File: config.mk
export PLATFORM = asap7
export DESIGN_NAME = insn_seq
export DESIGN_NICKNAME = d
export VERILOG_FILES = /design/src/rtl/insn_seq.sv
export SDC_FILE = /design/constraint.sdc
export NUM_CORES = 2
export LEC_CHECK = 0
export BUFFER_PORTS_ARGS = -buffer_cell BUFx4_ASAP7_75t_R
export CELL_PAD_IN_SITES_DETAIL_PLACEMENT = 1
export CELL_PAD_IN_SITES_GLOBAL_PLACEMENT = 1
export CORE_ASPECT_RATIO = 0.75
export CORE_MARGIN = 0.5
export CORE_UTILIZATION = 30
export CORNER = TC
export CTS_BUF_LIST = BUFx8_ASAP7_75t_R BUFx16f_ASAP7_75t_R
export DETAILED_ROUTE_END_ITERATION = 8
export PLACE_DENSITY_LB_ADDON = 0.1
export SLEW_MARGIN = 20
export SYNTH_ARGS = -nofsm -noshare
export SYNTH_HDL_FRONTEND = slang
export SYNTH_SLANG_ARGS = --single-unit
File: constraint.sdc
# times in ps, capacitances in fF
create_clock -name clk -period 9830 [get_ports clk]
set_clock_uncertainty 10 [all_clocks]
set_input_delay 491.5 -clock clk [delete_from_list [all_inputs] [get_ports clk]]
set_output_delay 491.5 -clock clk [all_outputs]
set_load 5 [all_outputs]
File: src/rtl/insn_seq.sv
// -----------------------------------------------------------------------------
// insn_seq -- multi-cycle instruction sequencer for a minimal RV32-style core.
//
// Each instruction walks FETCH -> DECODE -> EXEC -> WB and then returns to
// FETCH. Only LUI (0110111) and OP (0110011) are legal. Any other opcode parks
// the sequencer in HALT until the next reset.
//
// The register file (32 x XLEN) is internal. Its operands are read in DECODE
// and presented on rs1/rs2 throughout EXEC. The external execution unit hands
// back rd/rd_enable_write, which are captured at the end of EXEC and written
// in WB. WB always completes before the next DECODE, so there is no
// read-after-write hazard.
//
// Parameters
//   XLEN      datapath and register width (default 32)
//   RESET_PC  first fetch address; must be a multiple of 4
//
// Ports
//   clk             sole clock, rising edge
//   reset           asynchronous, active-high
//   imem_req        fetch request (registered; low during and right after reset)
//   imem_addr       fetch address, always equal to pc
//   imem_ack        fetch data valid; only honoured in FETCH while imem_req is high
//   imem_data       fetched instruction word
//   opcode/funct3/funct7/imm  decoded fields, registered at the end of DECODE
//   rs1, rs2        operand values, registered at the end of DECODE
//   rd_enable_write result write enable from the execution unit
//   rd              result value from the execution unit
//   pc              address of the current instruction
//   halted          high while parked in HALT
//   instret         retired-instruction count
//
// Configuration
//   INSN_SEQ_INSTRET_EN  when defined, instret is a 64-bit wrapping retirement
//                        counter. When undefined, instret is tied to 0 and no
//                        counter is built.
// -----------------------------------------------------------------------------
module insn_seq #(
  parameter int              XLEN     = 32,
  parameter logic [XLEN-1:0] RESET_PC = '0
) (
  input  logic            clk,
  input  logic            reset,
  output logic            imem_req,
  output logic [XLEN-1:0] imem_addr,
  input  logic            imem_ack,
  input  logic [31:0]     imem_data,
  output logic [6:0]      opcode,
  output logic [2:0]      funct3,
  output logic [6:0]      funct7,
  output logic [19:0]     imm,
  output logic [XLEN-1:0] rs1,
  output logic [XLEN-1:0] rs2,
  input  logic            rd_enable_write,
  input  logic [XLEN-1:0] rd,
  output logic [XLEN-1:0] pc,
  output logic            halted,
  output logic [63:0]     instret
);

  localparam logic [6:0]      OPC_LUI = 7'b0110111;
  localparam logic [6:0]      OPC_OP  = 7'b0110011;
  localparam logic [XLEN-1:0] PC_STEP = XLEN'(4);

  typedef enum logic [2:0] {
    FETCH  = 3'd0,
    DECODE = 3'd1,
    EXEC   = 3'd2,
    WB     = 3'd3,
    HALT   = 3'd4
  } state_t;

  state_t state_q;
  state_t state_d;

  logic            req_q;
  logic [31:0]     instr_q;
  logic [XLEN-1:0] pc_q;
  logic [XLEN-1:0] rd_q;
  logic            rd_we_q;
  logic [XLEN-1:0] regs [32];

  logic            fetch_fire;
  logic            opc_legal;
  logic [4:0]      rs1_idx;
  logic [4:0]      rs2_idx;
  logic [4:0]      rd_idx;
  logic [XLEN-1:0] rs1_val;
  logic [XLEN-1:0] rs2_val;
  logic            rf_we;

  // An ack counts only while the request is actually on the bus. This covers
  // the first cycle after reset, where the state is FETCH but imem_req is
  // still low.
  assign fetch_fire = (state_q == FETCH) && req_q && imem_ack;

  assign opc_legal  = (instr_q[6:0] == OPC_LUI) || (instr_q[6:0] == OPC_OP);

  assign rs1_idx    = instr_q[19:15];
  assign rs2_idx    = instr_q[24:20];
  assign rd_idx     = instr_q[11:7];

  // x0 is forced to zero on read. It is also never written, so the array
  // entry itself stays zero after reset.
  assign rs1_val    = (rs1_idx == 5'd0) ? '0 : regs[rs1_idx];
  assign rs2_val    = (rs2_idx == 5'd0) ? '0 : regs[rs2_idx];

  assign rf_we      = (state_q == WB) && rd_we_q && (rd_idx != 5'd0);

  assign imem_req   = req_q;
  assign imem_addr  = pc_q;
  assign pc         = pc_q;
  assign halted     = (state_q == HALT);

  // ---------------------------------------------------------------------------
  // Next-state logic
  // ---------------------------------------------------------------------------
  always_comb begin
    state_d = state_q;
    unique case (state_q)
      FETCH:   if (fetch_fire) state_d = DECODE;
      DECODE:  state_d = opc_legal ? EXEC : HALT;
      EXEC:    state_d = WB;
      WB:      state_d = FETCH;
      HALT:    state_d = HALT;
      default: state_d = FETCH;
    endcase
  end

  // ---------------------------------------------------------------------------
  // State register and fetch request
  // ---------------------------------------------------------------------------
  // imem_req is registered on "next state is FETCH". It therefore stays low
  // while reset is asserted and rises on the first clock edge after release.
  // It also rises on the WB -> FETCH edge, so a zero-wait ack lands in the
  // first FETCH cycle.
  always_ff @(posedge clk or posedge reset) begin
    if (reset) begin
      state_q <= FETCH;
      req_q   <= 1'b0;
    end else begin
      state_q <= state_d;
      req_q   <= (state_d == FETCH);
    end
  end

  // ---------------------------------------------------------------------------
  // FETCH boundary: instruction register
  // ---------------------------------------------------------------------------
  always_ff @(posedge clk or posedge reset) begin
    if (reset) begin
      instr_q <= '0;
    end else if (fetch_fire) begin
      instr_q <= imem_data;
    end
  end

  // ---------------------------------------------------------------------------
  // DECODE boundary: decoded fields and operand values
  // ---------------------------------------------------------------------------
  // These are loaded only on leaving DECODE, so they hold steady through
  // EXEC and WB.
  always_ff @(posedge clk or posedge reset) begin
    if (reset) begin
      opcode <= '0;
      funct3 <= '0;
      funct7 <= '0;
      imm    <= '0;
      rs1    <= '0;
      rs2    <= '0;
    end else if (state_q == DECODE) begin
      opcode <= instr_q[6:0];
      funct3 <= instr_q[14:12];
      funct7 <= instr_q[31:25];
      imm    <= instr_q[31:12];
      rs1    <= rs1_val;
      rs2    <= rs2_val;
    end
  end

  // ---------------------------------------------------------------------------
  // EXEC boundary: capture the execution unit's result
  // ---------------------------------------------------------------------------
  always_ff @(posedge clk or posedge reset) begin
    if (reset) begin
      rd_q    <= '0;
      rd_we_q <= 1'b0;
    end else if (state_q == EXEC) begin
      rd_q    <= rd;
      rd_we_q <= rd_enable_write;
    end
  end

  // ---------------------------------------------------------------------------
  // WB boundary: register write and pc advance
  // ---------------------------------------------------------------------------
  always_ff @(posedge clk or posedge reset) begin
    if (reset) begin
      for (int i = 0; i < 32; i++) begin
        regs[i] <= '0;
      end
    end else if (rf_we) begin
      regs[rd_idx] <= rd_q;
    end
  end

  // pc only moves in WB. In HALT it stays at the illegal instruction's
  // address. The addition wraps naturally at 2^XLEN.
  always_ff @(posedge clk or posedge reset) begin
    if (reset) begin
      pc_q <= RESET_PC;
    end else if (state_q == WB) begin
      pc_q <= pc_q + PC_STEP;
    end
  end

`ifdef INSN_SEQ_INSTRET_EN
  logic [63:0] instret_q;

  always_ff @(posedge clk or posedge reset) begin
    if (reset) begin
      instret_q <= '0;
    end else if (state_q == WB) begin
      instret_q <= instret_q + 64'd1;
    end
  end

  assign instret = instret_q;
`else
  assign instret = '0;
`endif

endmodule

# [Yosys cells after proc, flatten, opt, wreduce, memory -nomap -nowiden]
# Cells that the tools add are included.
[op_classes] n_addsub=1 multipliers=0 div_mod_pow=0 n_lt_le_gt_ge=4 eq_ne=6 shift=0 muxes=14 bitwise=3 reduce_logical=11
[ops] cell="$bwmux 1024" n=1
[ops] cell="$bmux 32 s5" n=2
[ops] cell="$mux 32" n=7
[ops] cell="$demux 32 s5" n=1
[ops] cell="$add 32x3->32 const B" n=1
[ops] cell="$ge 6x6->1 const B" n=3
[ops] cell="$not 5->6" n=3
[ops] cell="$eq 7x6->1 const B" n=2
[ops] cell="$pmux 3 s4" n=1
[ops] cell="$logic_not 5->1" n=2
[ops] cell="$eq 3x2->1 const B" n=2
[ops] cell="$logic_not 3->1" n=2
[ops] cell="$lt 6x1->1 const B" n=1
[ops] cell="$mux 3" n=2
[ops] cell="$logic_and 1x1->1" n=5
[ops] cell="$reduce_bool 5->1" n=1
[ops] cell="$eq 3x1->1 const B" n=1
[ops] cell="$eq 3x3->1 const B" n=1
[ops] cell="$logic_or 1x1->1" n=1
[word_totals] ff_bits=1226 latch_bits=0 mem_bits_rw=0 mem_bits_ro=0 input_bits=68 out_inout_bits=231 wordCells=83 n_memories=0

# [Depth between registers and ports, before layout]
[depth] depth_word=6 mapped_depth=9 depth_no_buf=6

# [Worst setup path before layout]
# No wires, ideal clock.
[synth_path] kind="input to register" startpoint="in imem_ack" endpoint="reg instr_q[10]" setup_ps=18.8 t_arrival_ps=654.2 required_ps=9801.2 slack_ps=9147.0 stages=6 path_buffers=2 path_cell_list="INVx1 -> OR4x1 -> BUFx2 -> BUFx2 -> NAND2x1 -> OA21x2"
[synth_via] elab_chain_len=1
[synth_lines] element="from (decl)" line="46" text="input logic imem_ack,"
[synth_lines] element="$logic_and 1x1->1" line="95" text="assign fetch_fire = (state_q == FETCH) && req_q && imem_ack;"
[synth_lines] element="to (signal assigned)" line="154" text="instr_q <= imem_data;"
[synth_lines] element="to (decl)" line="77" text="logic [31:0] instr_q;"
# No other way between the ends.
# A chain may end at the register's enable or synchronous reset.

==> metrics <==
status finished clean; Post-Syn Area 1040 sq um; filler cell count approximately 19000; Area contributors post-synth DFFASRHQNx1, NAND2x1, AOI21x1; Ant. Diodes 0; Buffers on Ports 230; FF/Latch Area 448 sq um; pre-CTS WS 8896 ps; share of cells above drive strength 1 0.282; Levels on crit path 7; Placed Area between 1000 and 1500 sq um; root buffer cell BUFx16f; die outline area roughly 3600 sq um; crit-path leading delay family buffers and inverters; Worst slew margin 0.156; slowest cell delay on critical path 106 ps; Hold Path Cell Cnt 1; IO Count between 200 and 300; Post-CTS Hold Fix Bufs 0; CP startpoint kind input pin; Max Slew Vio Count 0; mean post-synth cell area ~0.14 sq um; Crit Path Class input pin to asynchronous set/reset pin; Iteration-0 DRC Markers ~2200; Nets 8530; Final Setup Violations 0; Clock H-tree levels 3; Die H approximately 52 um; Post-DP HPWL ~24 mm; post-route cell area ~1100 sq um; total wire length 40.4 mm; RSZ-0062 raised after global routing no; worst skew pair latency ~100 ps; total power 0.385 mW; Crit Path Max Fanout 66; max-cap check violation count 0; CTS Buf Count 73; RePlAce Congestion around 0.57; Seq/Total Area, Yosys 0.430; minimum clock period around 900 ps; row count roughly 190; Post-DRT Antenna Nets 0; WHS around 47 ps; Peak VDD IR ~0.00014 V; setup TNS 0 ps; final setup margin 8930 ps; slowest cell on the critical path BUFx3; Synth Flop Type DFFASRHQNx1; DR WL/cell 4.45 um; synthesis-stage register bit count 1182; static leakage between 900 and 1000 nW; min-delay worst type register to register; Residual DRC 0; critical path required time 9935 ps; Syn Inst Count roughly 7600; GR Overflow Total 0; multi-input logic area ~500 sq um; Synth top area share 0.430; post-CTS setup buffers 0; CTS tree built; Worst EP arrival 1005 ps; most frequent cell after synthesis NAND2x1; vias in the first global route between 70000 and 80000; Post-synth ARST share 1.00; crit path cell chain BUFx4, INVx4, BUFx3, BUFx10, BUFx24, BUFx24, BUFx3; global-route wire length before repair around 54 mm; Initial Util 0.302; via count 84700; CP Capture Type asynchronous set/reset pin; pwr/cell area between 300 and 400 nW/um^2; final hold vios 0; Synth area leader DFFASRHQNx1; PostCTS Resize Cnt 0; Reg2Reg Depth 10; CP Buf/Inv Count 7; fmax roughly 1.1 GHz; commonest cells in the synthesized netlist NAND2x1, DFFASRHQNx1, BUFx2; synth unique cells 30; largest net degree at the start of global routing ~150; Syn. warnings 1; fin crit share 0.0915; clock tree buffer depth 3; CTS sink count roughly 1200; CORE AREA approximately 3500 sq um; Syn-to-layout area delta 8.32%; via/cell ratio between 9 and 10; clock-pin slew on the worst setup and hold paths 20 ps; DR pass1 iterations 6; Die W 69.1 um; Tightest Pin Transition 270 ps; GRT Total Usage 0.130
-- final timing paths --
| kind | from | endpoint | slack [ps] |
|---|---|---|---|
| worst max-delay path | reset | regs[949] | 8930 |
| worst min-delay path | regs[177] | regs[177] | 47 |
| worst max register to register | instr_q[16] | rs1[18] | 9079 |
| worst min register to register | regs[177] | regs[177] | 47 |
| max in group clk | state_q[0] | halted | 9023 |
| min in group asynchronous | reset | regs[266] | 398 |
-- cells by family after synthesis --
family / Yosys count / share of synthesized area
buffers and inverters: 1519 / 0.0888
XOR/XNOR: 27 / 0.00421
AND/OR/NAND/NOR: 2264 / 0.191
other: 2 / 0.0000839
AO/OA/AOI/OAI: 2579 / 0.286
flip-flops: 1182 / 0.430
-- registers in the layout (all words and copies together) (netlist names) --
name	count
state_q	3
funct3	2
opcode	7
rd_we_q	1
instr_q	32
rs2	32
imem_req	1
imem_addr	30
regs	992
imm	11
funct7	7
rs1	32
rd_q	32
-- power breakdown --
part           leakage (nW)  switching [mW]  total (mW)  internal [mW]
logic                   696           0.109       0.182         0.0719
registers               171         0.00221      0.0872         0.0848
clock network          45.0          0.0562       0.116         0.0597
-- stage by stage --
| step | utilization | std cells |
|---|---|---|
| 6_report | 0.327 | 9083 |
| 5_1_grt | 0.327 | 9083 |
| 4_1_cts | 0.325 | 9068 |
| 3_5_place_dp | 0.317 | 8938 |
| 3_3_place_gp | 0.317 | 8934 |
| 2_1_floorplan | - | 8821 |
-- routing by layer --
metal | wire, um | share of wire | vias to the layer above | global-route usage
M1 | - | - | 26700 | -
M7 | 0 | 0 | - | 0
M4 | 3950 | 0.098 | 454 | 0.0370
M3 | 18400 | 0.46 | 5728 | 0.248
M6 | 6 | 0.00015 | 0 | 0.000154
M2 | 17300 | 0.43 | 51800 | 0.336
M5 | 723 | 0.018 | 8 | 0.0162
-- cell usage in the layout (no fill, tap or decap), types with 10 or more instances in the layout --
cell and instances:
OA21x2 511, BUFx6f 35, TIEHIx1 1182, OR4x1 84, NAND2x1 1207, OR3x1 41
TIELOx1 68, BUFx16f 79, XNOR2x2 23, AND2x2 265, BUFx4 230, BUFx8 18
OA33x2 122, AO32x1 60, AO21x1 88, BUFx3 171, DFFASRHQNx1 1182, OA222x2 62
OR2x2 18, OA211x2 822, INVx1 637, OAI21x1 68, AOI21x1 838, BUFx24 10
NOR2x1 29, AND3x1 606
-- layout make-up --
class	count	share of cell area
timing repair buffer	459	0.0452
clock buffer	93	0.0241
clock inverter	37	0.00214
sequential	1182	0.397
inverter	626	0.0244
tie	1250	0.0484
tap	566	0.0146
multi-input combinational	4870	0.445
Power figures use the tool's default switching activity.
